`src/rtl/mem_access_pkg.sv`:
```
`default_nettype none
// ============================================================================
// Module   : mem_access_pkg
// Purpose  : Shared types and helpers for the memory-access stage: the
//            decoded instruction enum, access-size type, load/store
//            predicates, size mask and load extension.
// Revision : 1.0  initial release
// ============================================================================
package mem_access_pkg;

    localparam int XLEN  = 64;
    localparam int REG_W = 5;

    typedef enum logic [3:0] {
        OP_ADD  = 4'd0,
        OP_ADDI = 4'd1,
        OP_LD   = 4'd2,
        OP_LB   = 4'd3,
        OP_LH   = 4'd4,
        OP_LW   = 4'd5,
        OP_LBU  = 4'd6,
        OP_LHU  = 4'd7,
        OP_LWU  = 4'd8,
        OP_SD   = 4'd9,
        OP_SB   = 4'd10,
        OP_SH   = 4'd11,
        OP_SW   = 4'd12
    } instruction_type;

    typedef enum logic [2:0] {
        MSIZE_B = 3'd0,
        MSIZE_H = 3'd1,
        MSIZE_W = 3'd2,
        MSIZE_D = 3'd3
    } msize_t;

    function automatic logic op_is_load(input instruction_type op);
        return (op == OP_LD) || (op == OP_LB) || (op == OP_LH) || (op == OP_LW) ||
               (op == OP_LBU) || (op == OP_LHU) || (op == OP_LWU);
    endfunction

    function automatic logic op_is_store(input instruction_type op);
        return (op == OP_SD) || (op == OP_SB) || (op == OP_SH) || (op == OP_SW);
    endfunction

    function automatic logic op_is_mem(input instruction_type op);
        return op_is_load(op) || op_is_store(op);
    endfunction

    function automatic logic op_is_signed(input instruction_type op);
        return (op == OP_LB) || (op == OP_LH) || (op == OP_LW);
    endfunction

    function automatic msize_t op_size(input instruction_type op);
        case (op)
            OP_LB, OP_LBU, OP_SB: return MSIZE_B;
            OP_LH, OP_LHU, OP_SH: return MSIZE_H;
            OP_LW, OP_LWU, OP_SW: return MSIZE_W;
            default:              return MSIZE_D;
        endcase
    endfunction

    function automatic logic [7:0] size_mask(input msize_t size);
        case (size)
            MSIZE_B: return 8'h01;
            MSIZE_H: return 8'h03;
            MSIZE_W: return 8'h0F;
            default: return 8'hFF;
        endcase
    endfunction

    // Truncate the already lane-aligned raw value to the access size and
    // sign- or zero-extend it back to XLEN.
    function automatic logic [XLEN-1:0] extend(input logic [XLEN-1:0] raw,
                                               input msize_t size,
                                               input logic sgn);
        case (size)
            MSIZE_B: return {{56{sgn & raw[7]}},  raw[7:0]};
            MSIZE_H: return {{48{sgn & raw[15]}}, raw[15:0]};
            MSIZE_W: return {{32{sgn & raw[31]}}, raw[31:0]};
            default: return raw;
        endcase
    endfunction

endpackage
`default_nettype wire

```
`src/rtl/mem_access_if.sv`:
```
`default_nettype none
// ============================================================================
// Module   : mem_access_if
// Purpose  : Bundles the execute-side input handshake, the writeback output
//            handshake and the data-bus request/response of the stage.
// Modports : slave  - the memory-access stage itself
//            master - the surrounding pipeline / bus environment
// Revision : 1.0  initial release
// ============================================================================
interface mem_access_if;
    import mem_access_pkg::*;

    logic                 in_valid;
    logic                 in_ready;
    instruction_type      in_op;
    logic [XLEN-1:0]      in_result;
    logic [XLEN-1:0]      in_wdata;
    logic [REG_W-1:0]     in_rd;

    logic                 out_valid;
    logic                 out_ready;
    logic [XLEN-1:0]      out_result;
    logic [REG_W-1:0]     out_rd;
    logic                 out_misaligned;

    logic                 dreq_valid;
    logic [XLEN-1:0]      dreq_addr;
    msize_t               dreq_size;
    logic [7:0]           dreq_strobe;
    logic [XLEN-1:0]      dreq_data;
    logic                 dresp_ok;
    logic [XLEN-1:0]      dresp_data;

    modport slave (
        input  in_valid, in_op, in_result, in_wdata, in_rd,
        output in_ready,
        output out_valid, out_result, out_rd, out_misaligned,
        input  out_ready,
        output dreq_valid, dreq_addr, dreq_size, dreq_strobe, dreq_data,
        input  dresp_ok, dresp_data
    );

    modport master (
        output in_valid, in_op, in_result, in_wdata, in_rd,
        input  in_ready,
        input  out_valid, out_result, out_rd, out_misaligned,
        output out_ready,
        input  dreq_valid, dreq_addr, dreq_size, dreq_strobe, dreq_data,
        output dresp_ok, dresp_data
    );

endinterface
`default_nettype wire

```
`src/rtl/mem_access_align.sv`:
```
`default_nettype none
// ============================================================================
// Module   : mem_access_align
// Purpose  : Combinational lane alignment for one access: byte strobes,
//            lane-shifted store data, load extraction/extension and the
//            misalignment check.
// Ports    : op, off          - access op and byte offset addr[2:0]
//            wdata, rdata     - raw store data / raw 8-byte bus read data
//            size, strobe     - access size and byte enables (0 for loads)
//            wdata_shifted    - store data moved to its byte lane
//            mem_result       - extended load value, 0 for stores
//            misaligned       - offset not a multiple of the access size
// Revision : 1.0  initial release
// ============================================================================
module mem_access_align
    import mem_access_pkg::*;
(
    input  instruction_type  op,
    input  logic [2:0]       off,
    input  logic [XLEN-1:0]  wdata,
    input  logic [XLEN-1:0]  rdata,
    output msize_t           size,
    output logic [7:0]       strobe,
    output logic [XLEN-1:0]  wdata_shifted,
    output logic [XLEN-1:0]  mem_result,
    output logic             misaligned
);

    logic [5:0]      w_bit_shift;
    logic [XLEN-1:0] w_raw;

    assign size          = op_size(op);
    assign w_bit_shift   = {off, 3'b000};
    assign strobe        = op_is_store(op) ? (size_mask(size) << off) : 8'h00;
    assign wdata_shifted = wdata << w_bit_shift;
    assign w_raw         = rdata >> w_bit_shift;
    assign mem_result    = op_is_store(op) ? '0 : extend(w_raw, size, op_is_signed(op));

    always_comb begin
        misaligned = 1'b0;
        case (size)
            MSIZE_H: misaligned = off[0];
            MSIZE_W: misaligned = |off[1:0];
            MSIZE_D: misaligned = |off;
            default: misaligned = 1'b0;
        endcase
    end

endmodule
`default_nettype wire

```
`src/rtl/mem_access.sv`:
```
`default_nettype none
// ============================================================================
// Module   : mem_access
// Purpose  : Memory-access pipeline stage. Passes ALU results through,
//            issues one data-bus request per aligned load/store and stalls
//            until the bus responds, then registers the result for
//            writeback. Misaligned accesses are suppressed and flagged.
// Ports    : clk, rst_n (async, active-low)
//            bus (mem_access_if.slave): execute input handshake, writeback
//            output handshake, data-bus request/response
// Revision : 1.0  initial release
// ============================================================================
module mem_access
    import mem_access_pkg::*;
(
    input  logic           clk,
    input  logic           rst_n,
    mem_access_if.slave    bus
);

    typedef enum logic [0:0] {
        ST_IDLE = 1'b0,
        ST_REQ  = 1'b1
    } state_t;

    state_t            r_state;
    state_t            w_state_next;

    instruction_type   r_op;
    logic [XLEN-1:0]   r_addr;
    logic [XLEN-1:0]   r_wdata;
    logic [REG_W-1:0]  r_rd;

    logic              r_out_valid;
    logic [XLEN-1:0]   r_out_result;
    logic [REG_W-1:0]  r_out_rd;
    logic              r_out_mis;

    logic              w_in_ready;
    logic              w_accept;
    logic              w_in_req;
    logic              w_latch;
    logic              w_load_out;
    logic [XLEN-1:0]   w_next_result;
    logic [REG_W-1:0]  w_next_rd;
    logic              w_next_mis;

    instruction_type   w_al_op;
    logic [2:0]        w_al_off;
    msize_t            w_size;
    logic [7:0]        w_strobe;
    logic [XLEN-1:0]   w_wdata_shifted;
    logic [XLEN-1:0]   w_mem_result;
    logic              w_misaligned;

    assign w_in_req   = (r_state == ST_REQ);
    assign w_in_ready = !w_in_req && (!r_out_valid || bus.out_ready);
    assign w_accept   = bus.in_valid && w_in_ready;

    // One aligner serves both phases: in IDLE it checks the incoming op for
    // misalignment, in REQ it works on the latched transaction.
    assign w_al_op  = w_in_req ? r_op        : bus.in_op;
    assign w_al_off = w_in_req ? r_addr[2:0] : bus.in_result[2:0];

    mem_access_align u_align (
        .op            (w_al_op),
        .off           (w_al_off),
        .wdata         (r_wdata),
        .rdata         (bus.dresp_data),
        .size          (w_size),
        .strobe        (w_strobe),
        .wdata_shifted (w_wdata_shifted),
        .mem_result    (w_mem_result),
        .misaligned    (w_misaligned)
    );

    always_comb begin
        w_state_next  = r_state;
        w_latch       = 1'b0;
        w_load_out    = 1'b0;
        w_next_result = '0;
        w_next_rd     = bus.in_rd;
        w_next_mis    = 1'b0;
        case (r_state)
            ST_IDLE: begin
                if (w_accept) begin
                    if (!op_is_mem(bus.in_op)) begin
                        w_load_out    = 1'b1;
                        w_next_result = bus.in_result;
                    end else if (w_misaligned) begin
                        w_load_out = 1'b1;
                        w_next_mis = 1'b1;
                    end else begin
                        w_latch      = 1'b1;
                        w_state_next = ST_REQ;
                    end
                end
            end
            ST_REQ: begin
                if (bus.dresp_ok) begin
                    w_load_out    = 1'b1;
                    w_next_result = w_mem_result;
                    w_next_rd     = r_rd;
                    w_state_next  = ST_IDLE;
                end
            end
            default: w_state_next = ST_IDLE;
        endcase
    end

    // The output slot is always free while in REQ (accept required
    // !out_valid || out_ready), so a bus response never overwrites a
    // result still waiting for writeback.
    always_ff @(posedge clk or negedge rst_n) begin
        if (!rst_n) begin
            r_state      <= ST_IDLE;
            r_op         <= OP_ADD;
            r_addr       <= '0;
            r_wdata      <= '0;
            r_rd         <= '0;
            r_out_valid  <= 1'b0;
            r_out_result <= '0;
            r_out_rd     <= '0;
            r_out_mis    <= 1'b0;
        end else begin
            r_state <= w_state_next;
            if (w_latch) begin
                r_op    <= bus.in_op;
                r_addr  <= bus.in_result;
                r_wdata <= bus.in_wdata;
                r_rd    <= bus.in_rd;
            end
            if (w_load_out) begin
                r_out_valid  <= 1'b1;
                r_out_result <= w_next_result;
                r_out_rd     <= w_next_rd;
                r_out_mis    <= w_next_mis;
            end else if (bus.out_ready) begin
                r_out_valid <= 1'b0;
            end
        end
    end

    assign bus.in_ready       = w_in_ready;
    assign bus.out_valid      = r_out_valid;
    assign bus.out_result     = r_out_result;
    assign bus.out_rd         = r_out_rd;
    assign bus.out_misaligned = r_out_mis;

    // Request fields are qualified by state so they read 0 outside REQ and
    // drop together with the asynchronous reset.
    assign bus.dreq_valid  = w_in_req;
    assign bus.dreq_addr   = w_in_req ? r_addr          : '0;
    assign bus.dreq_size   = w_in_req ? w_size          : MSIZE_B;
    assign bus.dreq_strobe = w_in_req ? w_strobe        : 8'h00;
    assign bus.dreq_data   = w_in_req ? w_wdata_shifted : '0;

endmodule
`default_nettype wire

```
`src/flat_wrapper.sv`:
```
// flat-port wrapper written by rule: the top's interface ports become plain ports
module mem_access_flat import mem_access_pkg::*;
  (clk, rst_n, bus_in_valid, bus_in_op, bus_in_result, bus_in_wdata, bus_in_rd, bus_in_ready, bus_out_valid, bus_out_result, bus_out_rd, bus_out_misaligned, bus_out_ready, bus_dreq_valid, bus_dreq_addr, bus_dreq_size, bus_dreq_strobe, bus_dreq_data, bus_dresp_ok, bus_dresp_data);
  mem_access_if bus_i ();
  input  logic clk;
  input  logic rst_n;
  input wire logic [$bits(bus_i.in_valid)-1:0] bus_in_valid;
  input wire logic [$bits(bus_i.in_op)-1:0] bus_in_op;
  input wire logic [$bits(bus_i.in_result)-1:0] bus_in_result;
  input wire logic [$bits(bus_i.in_wdata)-1:0] bus_in_wdata;
  input wire logic [$bits(bus_i.in_rd)-1:0] bus_in_rd;
  output wire logic [$bits(bus_i.in_ready)-1:0] bus_in_ready;
  output wire logic [$bits(bus_i.out_valid)-1:0] bus_out_valid;
  output wire logic [$bits(bus_i.out_result)-1:0] bus_out_result;
  output wire logic [$bits(bus_i.out_rd)-1:0] bus_out_rd;
  output wire logic [$bits(bus_i.out_misaligned)-1:0] bus_out_misaligned;
  input wire logic [$bits(bus_i.out_ready)-1:0] bus_out_ready;
  output wire logic [$bits(bus_i.dreq_valid)-1:0] bus_dreq_valid;
  output wire logic [$bits(bus_i.dreq_addr)-1:0] bus_dreq_addr;
  output wire logic [$bits(bus_i.dreq_size)-1:0] bus_dreq_size;
  output wire logic [$bits(bus_i.dreq_strobe)-1:0] bus_dreq_strobe;
  output wire logic [$bits(bus_i.dreq_data)-1:0] bus_dreq_data;
  input wire logic [$bits(bus_i.dresp_ok)-1:0] bus_dresp_ok;
  input wire logic [$bits(bus_i.dresp_data)-1:0] bus_dresp_data;
  assign bus_i.in_valid = bus_in_valid;
  assign bus_i.in_op = bus_in_op;
  assign bus_i.in_result = bus_in_result;
  assign bus_i.in_wdata = bus_in_wdata;
  assign bus_i.in_rd = bus_in_rd;
  assign bus_in_ready = bus_i.in_ready;
  assign bus_out_valid = bus_i.out_valid;
  assign bus_out_result = bus_i.out_result;
  assign bus_out_rd = bus_i.out_rd;
  assign bus_out_misaligned = bus_i.out_misaligned;
  assign bus_i.out_ready = bus_out_ready;
  assign bus_dreq_valid = bus_i.dreq_valid;
  assign bus_dreq_addr = bus_i.dreq_addr;
  assign bus_dreq_size = bus_i.dreq_size;
  assign bus_dreq_strobe = bus_i.dreq_strobe;
  assign bus_dreq_data = bus_i.dreq_data;
  assign bus_i.dresp_ok = bus_dresp_ok;
  assign bus_i.dresp_data = bus_dresp_data;
  mem_access u_core (.clk(clk), .rst_n(rst_n), .bus(bus_i));
endmodule
```
`config.mk`:
```
export PLATFORM = asap7
export DESIGN_NAME = mem_access_flat
export DESIGN_NICKNAME = d
export VERILOG_FILES = /design/src/rtl/mem_access_pkg.sv /design/src/rtl/mem_access_if.sv /design/src/rtl/mem_access_align.sv /design/src/rtl/mem_access.sv /design/src/flat_wrapper.sv
export SDC_FILE = /design/constraint.sdc
export NUM_CORES = 1
export LEC_CHECK = 0
export BUFFER_PORTS_ARGS = -buffer_cell BUFx2_ASAP7_75t_R
export CORE_MARGIN = 1
export CORE_UTILIZATION = 40
export CORNER = WC
export CTS_BUF_LIST = BUFx8_ASAP7_75t_R
export DETAILED_ROUTE_END_ITERATION = 10
export PLACE_DENSITY = 0.75
export SYNTH_ARGS = -nofsm -noshare
export SYNTH_HDL_FRONTEND = slang
export SYNTH_SLANG_ARGS = --single-unit
```
`constraint.sdc`:
```
# times in ps, capacitances in fF
create_clock -name clk -period 910 [get_ports clk]
set_clock_uncertainty 10 [all_clocks]
set_input_delay 182 -clock clk [delete_from_list [all_inputs] [get_ports clk]]
set_output_delay 182 -clock clk [all_outputs]
set_load 2 [all_outputs]
```
==> results.cfg, run 1 <==
[die]
die_width_um = 25.6
chipHeight_um = 25.6
core_um2 = 553
start_util_pct = 40.3
io_pins = 418
die_area_um2 = 656
rows = 87

[timing]
tns_ps = 0
post-route-period-util_pct = 97.3
timing.hold.ws_ps = 56.7
clock.fmax_mhz = 1130
slew_headroom_pct = 22.1
setup_viol = 0
final-hold-violation-count = 0
post-route-min-period_ps = 885
tightest_slew_ps = 249
drv_slew = 0
rsz0062_at_grt = false

[critical_path]
worstPathRequired_ps = 718
endpoint_kind = output pin
critPathMaxFanout = 8
crit_arrival_ps = 693
r2r_slack_ps = 120
setup.worst_path.start_class = register
r2r_start = u_core.bus.dreq_valid
worst-r2r-cell-count = 11
r2r-end = u_core.bus.out_result[47]
worst-setup-path-type = reg2out

[detailed_routing]
avgViaCountPerCell = 8.17
routedWlPerCell_um = 3.07
drtPass1Iterations = 5
vias = 19900
wirelength_mm = 7.47
route.detailed.drc = 0
ant_nets = 0
wl_m4_mm = 1.30
drtIter0Drc = 610
m2Wirelength_mm = 2.31
wl_m3_mm = 3.41

[power]
power_density_nw_per_um2 = 6800
leakage_nw = 2680
max-vdd-ir-drop_mv = 2.14
total_power_w = 0.00181

[cells_and_area]
fill_cells = 2788
area_growth_pct = 19.2
n_antenna_cell = 0
final_common_cell = BUFx2
final_nets = 2450
mostFrequentLayoutCells = BUFx2, AO21x1, NOR2x1
layout-drive-gt1-share_pct = 35.6
design_area_um2 = 266
layoutNonFillerInstCount = 2435

[min_path]
hp-class = in2async

[grt]
grt_pass1_wl_mm = 10.7
grt_max_degree = 91
grt_pass1_vias = 17600
track_usage_pct = 13.2
grt-ovfl-total = 0

[place]
place.port_buffers = 416
place_congestion = 0.629
hpwl_mm = 5.83
post_dp_cell_area_um2 = 259
dp.cells = 2386

[synthesis]
yosysTopAreaCell = DFFASRHQNx1
yosysWarnings = 1
syn_inst = 1708
syn_area_um2 = 223
synth_ff_type = DFFASRHQNx1
synthTopCellsByArea = DFFASRHQNx1, AO21x1, NOR2x1
synth.distinct_cells = 39
synthArstFlopShare_pct = 100
synth.avg_cell_area_um2 = 0.131
yosys.area.top_type_share_pct = 35.5
synth_seq_cells = 209
yosysSeqAreaShare_pct = 35.5

[clock_tree]
htreeDepth = 1
insertion_delay_ps = 124
cts_tree = done
postCtsHoldBufs = 0
clockRootBuffer = BUFx8
clkTransAtPathRegs_ps = 22
cts_sinks = 209
numCtsBuffers = 27
cts_buffer_depth = 3

[run]
max_cap_viol_count = 0

[status]
outcome = finished, final reports clean
-- cell families (layout without fill, tap and decap cells) --
family	count (synthesis)	in the layout	share of synthesized area [%]
AO/OA/AOI/OAI	661	661	33.6
XOR/XNOR	2	2	0.144
buffers and inverters	275	620	8.23
flip-flops	209	209	35.5
other	2	210	0.0392
AND/OR/NAND/NOR	559	559	22.5
-- metal layers --
metal / GRT usage (%) / part of all wire [%]
M6: 0.357 / 0.27
M4: 5.58 / 17
M7: 0 / 0
M3: 25.4 / 46
M2: 29.2 / 31
M5: 4.57 / 5.7
-- state kept, by name, summed over array words and instances, names as in the netlist --
signal                     flops
u_core.bus.out_valid           1
u_core.r_addr                 64
u_core.r_op                    4
u_core.bus.out_rd              5
u_core.r_wdata                64
u_core.bus.out_result         64
u_core.bus.dreq_valid          1
u_core.r_rd                    5
u_core.bus.out_misaligned      1
-- cell usage after synthesis, drive strengths merged (11+ instances only) --
| cell | count |
|---|---|
| NAND3 | 12 |
| DFFASRHQN | 209 |
| AOI22 | 19 |
| AND2 | 50 |
| NAND2 | 33 |
| OR2 | 24 |
| OAI22 | 11 |
| AO32 | 70 |
| OR3 | 62 |
| OA211 | 48 |
| AND3 | 136 |
| OA22 | 45 |
| INV | 95 |
| NOR2 | 235 |
| AO21 | 274 |
| OA21 | 84 |
| AOI211 | 17 |
| BUF | 180 |
| OAI21 | 16 |
| OA31 | 28 |
| AO221 | 24 |
| AOI21 | 17 |
-- cell type report --
type / instances / area, um2 / share of cell area (%)
multi-input combinational: 1222 / 126 / 47.2
sequential: 209 / 79.2 / 29.8
timing repair buffer: 479 / 36.3 / 13.7
tie: 210 / 9.19 / 3.45
clock buffer: 32 / 5.60 / 2.11
tap: 174 / 5.07 / 1.91
inverter: 95 / 4.18 / 1.57
clock inverter: 14 / 0.758 / 0.285
-- timing repair --
item	CTS	global route
cloned	0	0
setup endpoints to repair	9	1
setup buffers	3	0
gates resized for setup	2	1
-- metrics by stage --
| stage | setup slack, ps | utilization, % |
|---|---|---|
| final | 24.7 | 48.1 |
| after global routing | 1.03 | 48.1 |
| after CTS | 22.5 | 48.1 |
| after detailed placement | 72.6 | 46.9 |
| after global placement | 82.7 | 46.9 |
| after floorplan | 150 | - |
-- power by group --
| group | total [W] | leakage [nW] | internal, W | switching, W |
|---|---|---|---|---|
| Clock | 0.000177 | 114 | 0.0000957 | 0.0000810 |
| Combinational | 0.00116 | 2070 | 0.000549 | 0.000609 |
| Sequential | 0.000470 | 494 | 0.000380 | 0.0000891 |
-- how the worst max path moves through the flow --
stage / depth (start not counted) / start / endpoint / slack (ps)
after global routing: 10 / u_core.bus.dreq_valid / bus_dreq_strobe[2] / 1
after global placement: 10 / bus_in_result[1] / u_core.bus.out_result[54] / 83
after floorplan: 8 / bus_in_result[0] / bus_dreq_data[48] / 150
after detailed placement: 10 / bus_in_result[1] / u_core.bus.out_result[54] / 73
after CTS: 10 / u_core.bus.dreq_valid / bus_dreq_strobe[2] / 22
final: 10 / u_core.bus.dreq_valid / bus_dreq_strobe[2] / 25
-- critical path: stages, from the launching register on --
cell	delay [ps]
DFFASRHQNx1	85
BUFx3	43
BUFx2	48
OR2x2	54
AND2x2	43
OR4x1	70
AND3x4	56
AND2x2	33
OR3x1	42
OA211x2	56
BUFx2	37
No activity file was read; power rests on OpenSTA's default activity.
==> run 2: changes to the inputs <==
ABC_AREA = 1   (was unset)
PLACE_DENSITY = 0.74   (was 0.75)
==> run 2 against run 1 <==
Against the previous run: register-to-register slack got worse by 15 ps; synthesized cell count up 28%; hold slack got worse by 5.6 ps; die area grew 16%; largest power group unchanged; cell count rose by 22%; global-route usage decreased by 0.95 points; fmax decreased by 0.23%; first-iteration DRC count decreased by 24%; non-clock buffer count rose by 1; largest cell class unchanged; critical path depth rose by 1; sequential share of layout area down 3.9 points.
==> results.cfg, run 2 <==
[grt]
track_usage_pct = 12.2
grt_pass1_wl_mm = 11.6
grt_pass1_vias = 19400
grt-ovfl-total = 0
grt_max_degree = 74

[synthesis]
yosysSeqAreaShare_pct = 30.2
synth.avg_cell_area_um2 = 0.120
yosys.area.top_type_share_pct = 30.2
yosysWarnings = 1
yosysMostFrequentCell = INVx1
synth_ff_type = DFFASRHQNx1
syn_area_um2 = 262
synth.distinct_cells = 34
synthArstFlopShare_pct = 100
synthTopCellsByArea = DFFASRHQNx1, OAI21x1, NAND3x1
synth_common_cells = INVx1, OAI21x1, DFFASRHQNx1
synth_seq_cells = 209
syn_inst = 2187
yosysTopAreaCell = DFFASRHQNx1

[critical_path]
path_cells = BUFx6f, NOR2x2, NOR2x2, BUFx10, BUFx6f, AO21x1, AND2x2, AOI21x1, NAND2x1, OA211x2, BUFx2
setup.worst_path.start_class = register
cp_top_family = buffers and inverters
worstPathRequired_ps = 718
cpPeakStageDelay_ps = 93
endpoint_kind = output pin
critPathBufInv = 4
crit_arrival_ps = 695
worst-setup-path-type = reg2out
critPathMaxFanout = 36
crit_slowest_cell = DFFASRHQNx1

[timing]
timing.hold.ws_ps = 51.1
tightest_slew_ps = 265
tns_ps = 0
setup_viol = 0
final-hold-violation-count = 0
clock.fmax_mhz = 1130
slew_headroom_pct = 17.2
post-route-period-util_pct = 97.5
rsz0062_at_grt = true
post-route-min-period_ps = 887
drv_slew = 0

[place]
place.port_buffers = 416
hpwl_mm = 6.26
dp.cells = 2917
place_congestion = 0.618

[detailed_routing]
ant_nets = 0
avgViaCountPerCell = 7.16
routedWlPerCell_um = 2.67
wl_m3_mm = 3.89
drtIter0Drc = 462
wirelength_mm = 7.93
vias = 21300
drtPass1Iterations = 6
wl_m4_mm = 1.12
m2Wirelength_mm = 2.46
route.detailed.drc = 0

[clock_tree]
clkTransAtPathRegs_ps = 23
insertion_delay_ps = 127
cts_buffer_depth = 3
htreeDepth = 1
clockRootBuffer = BUFx8
numCtsBuffers = 28
cts_tree = done
cts_sinks = 209

[die]
die_width_um = 27.6
start_util_pct = 40.4
die_area_um2 = 761
chipHeight_um = 27.6
rows = 94
io_pins = 418
core_um2 = 648

[cells_and_area]
final_common_cell = BUFx2
final_core_utilization_pct = 47.2
layout-drive-gt1-share_pct = 26.4
area_growth_pct = 16.8
final_nets = 2924
mostFrequentLayoutCells = BUFx2, INVx1, OAI21x1
n_antenna_cell = 0
layoutNonFillerInstCount = 2972

[power]
leakage_nw = 3060
total_power_w = 0.00184
power_density_nw_per_um2 = 6030
max-vdd-ir-drop_mv = 3.88

[run]
max_cap_viol_count = 0

[status]
outcome = finished, final reports clean

[min_path]
hp-class = in2async
## run 2: cell count changes after synthesis, moves of 47 or more
| cell | before | now |
|---|---|---|
| AND3x1 | 135 | 46 |
| AO21x1 | 274 | 127 |
| AO32x1 | 70 | 0 |
| AOI21x1 | 17 | 124 |
| INVx1 | 94 | 396 |
| NAND2x1 | 32 | 187 |
| NAND3x1 | 12 | 135 |
| NOR2x1 | 235 | 177 |
| OAI21x1 | 16 | 364 |
| OR3x1 | 62 | 15 |
## run 2: final timing paths
check,from,end,slack (ps),cells past startpoint
min,rst_n,u_core.r_addr[24],51,1
max reg2reg,u_core.bus.dreq_valid,u_core.r_wdata[46],105,13
max in group asynchronous,rst_n,u_core.bus.out_valid,566,2
min in group clk,bus_dresp_ok,u_core.bus.dreq_valid,62,2
min reg2reg,u_core.bus.out_misaligned,u_core.bus.out_misaligned,74,1
max,u_core.bus.dreq_valid,bus_dreq_data[59],23,11
## run 2: report_power, final
part | internal, W | switching (W)
registers | 0.000338 | 0.0000490
logic | 0.000440 | 0.000826
clock network | 0.000105 | 0.0000832
## run 2: cell type report
cell class | count | area (um2)
clock inverter | 13 | 1.05
tap | 236 | 6.88
tie | 210 | 9.19
clock buffer | 35 | 6.12
fill | 3318 | 342
inverter | 399 | 17.6
sequential | 209 | 79.2
timing repair buffer | 480 | 37.0
multi-input combinational | 1390 | 149
## run 2: kinds of logic after synthesis
family          synth area share (%)
compound gates                  30.5
simple gates                    26.3
buf+inv                         12.9
flops                           30.2
other cells                   0.0334
## run 2: through the flow
stage               setup WS (ps)  cell area [um2]
floorplan                     137              271
global placement             89.9              298
detailed placement           82.8              298
CTS                          1.07              305
global route                -1.96              306
finish                       22.7              306
## run 2: metal layers
metal	track usage, %	share of wire (%)
M2	26.2	31
M3	25.0	49
M4	4.60	14
M5	3.98	5.6
M6	0	0
M7	0.0877	0.076
## run 2: repair_timing
action	4_1_cts	5_1_grt
endpoints found under the setup margin	19	23
resized for setup	3	5
setup buffers	1	6
pin swaps	1	2
hold endpoints to repair	0	0
hold buffers	0	0
==> run 3: changes to the inputs <==
CELL_PAD_IN_SITES_DETAIL_PLACEMENT = 1   (was unset)
CELL_PAD_IN_SITES_GLOBAL_PLACEMENT = 2   (was unset)
CORE_UTILIZATION = 39   (was 40)
PLACE_DENSITY = 0.95   (was 0.74)
clock period = 1100 ps   (was 910 ps; I/O delays follow)
==> run 3 against run 2 <==
Against the previous run: hold slack better by 23 ps; routed wire length is 6.1% higher; sequential share of layout area up 0.093 points; clock power fell by 16%; cell count is 0.13% lower; clock-buffer cell count grew 1; non-clock buffer count fell by 9; critical endpoint is now bus_dreq_strobe[5]; largest cell class unchanged.
==> results.cfg, run 3 (synthesis gave the netlist of run 2 again) <==
[cells_and_area]
area_growth_pct = 16.4
final-seq-area_um2 = 79.2
n_antenna_cell = 0
multiInputGateArea_um2 = 149
fill_cells = 4701
design_area_um2 = 305
final_common_cell = BUFx2
layout-drive-gt1-share_pct = 26.0
mostFrequentLayoutCells = BUFx2, INVx1, OAI21x1
final_nets = 2915

[power]
leakage_nw = 3050
power_density_nw_per_um2 = 5010
max-vdd-ir-drop_mv = 2.39

[detailed_routing]
ant_nets = 0
wirelength_mm = 8.41
drtPass1Iterations = 5
routedWlPerCell_um = 2.83
avgViaCountPerCell = 7.17
drtIter0Drc = 388
route.detailed.drc = 0
vias = 21300

[die]
die_area_um2 = 780
rows = 95
start_util_pct = 39.5
chipHeight_um = 27.9
core_um2 = 663
io_pins = 418
die_width_um = 27.9

[grt]
track_usage_pct = 12.8
grt_max_degree = 78
grt_pass1_wl_mm = 12.3
grt-ovfl-total = 0
grt_pass1_vias = 20400

[status]
outcome = finished, final reports clean

[run]
max_cap_viol_count = 0

[critical_path]
endpoint_kind = output pin
crit_arrival_ps = 803
r2r_slack_ps = 186
crit_start = u_core.bus.dreq_valid
worst-setup-path-type = reg2out
path_cells = BUFx6f, NAND2x1, OAI21x1, AOI21x1, OAI21x1, NAND2x2, NOR2x2, NAND2x1, AND3x1, OA21x2, BUFx2
worst-r2r-cell-count = 12
r2r-end = u_core.r_addr[11]
crit_slowest_cell = DFFASRHQNx1
critPathMaxFanout = 35
r2r_start = u_core.bus.dreq_valid
worstPathRequired_ps = 870
setup.worst_path.start_class = register
cpPeakStageDelay_ps = 117

[clock_tree]
cts_tree = done
cts_buffer_depth = 3
clockRootBuffer = BUFx8
clkTransAtPathRegs_ps = 25
insertion_delay_ps = 126
numCtsBuffers = 28
htreeDepth = 1
cts_sinks = 209
postCtsHoldBufs = 0

[place]
post_dp_cell_area_um2 = 298
hpwl_mm = 6.69
place_congestion = 0.599
place.port_buffers = 416

[timing]
post-route-period-util_pct = 93.9
rsz0062_at_grt = false
timing.hold.ws_ps = 73.9
final-hold-violation-count = 0
tns_ps = 0
slew_headroom_pct = 4.19
setup_viol = 0
clock.fmax_mhz = 968
post-route-min-period_ps = 1033
drv_slew = 0
tightest_slew_ps = 307

[min_path]
hp-start = u_core.bus.out_misaligned
min_path_cells = 1
min_to = u_core.bus.out_misaligned
hp-class = reg2reg
run 3: cell count changes in the layout (fill, tap and decap cells not counted), sizes merged:
cell	delta
INV	+3
BUF	-8
CKINVDC	-1
run 3: metal layers:
| layer | track usage, % | wire length, um | vias up |
|---|---|---|---|
| M1 | - | - | 7789 |
| M2 | 26.3 | 2650 | 11800 |
| M3 | 27.9 | 4320 | 1387 |
| M4 | 4.64 | 1050 | 283 |
| M5 | 3.57 | 387 | 2 |
| M6 | 0 | 1 | 0 |
| M7 | 0 | 0 | - |
run 3: layout make-up:
class	instances	share of cell area [%]
clock inverters	15	0.249
tie cells	210	3.01
flip-flops and latches	209	26.0
repair buffers	471	11.8
inverters	399	5.77
clock buffers	36	2.07
multi-input cells	1390	48.8
well taps	238	2.28
run 3: worst max-delay path, delay by kind of cell (launching register included):
| family | cells | cell delay (ps) |
|---|---|---|
| compound gates | 4 | 186 |
| buf+inv | 2 | 98 |
| flops | 1 | 117 |
| simple gates | 5 | 259 |
run 3: where the power goes:
part	internal, W	leakage [nW]	total, W	switching [W]
registers	0.000280	461	0.000322	0.0000418
clock network	0.0000884	127	0.000157	0.0000688
logic	0.000359	2460	0.00105	0.000687
run 3: stage by stage:
| stage | power, W | utilization, % | cells | setup WS (ps) |
|---|---|---|---|---|
| CTS | 0.00153 | 46.0 | 2967 | 5.74 |
| global route | 0.00159 | 46.0 | 2968 | 45.7 |
| finish | 0.00153 | 46.0 | 2968 | 67.2 |
| detailed placement | 0.00137 | 44.9 | 2916 | 120 |
| global placement | 0.00136 | 44.9 | 2916 | 126 |
| floorplan | 0.00121 | - | 2395 | 251 |
run 3: worst max path at each step:
stage | end | slack (ps) | cells past startpoint
after floorplan | bus_dreq_data[49] | 251 | 10
after global placement | bus_dreq_data[60] | 126 | 10
after detailed placement | u_core.bus.out_result[25] | 120 | 13
after CTS | bus_dreq_strobe[5] | 6 | 10
after global routing | bus_dreq_strobe[5] | 46 | 11
final | bus_dreq_strobe[5] | 67 | 11
run 3: repair_timing:
| item | CTS | global route |
|---|---|---|
| setup endpoints to repair | 0 | 11 |
| setup buffers | 0 | 1 |
| gates resized for setup | 0 | 0 |
| endpoints found under the hold margin | 0 | 0 |
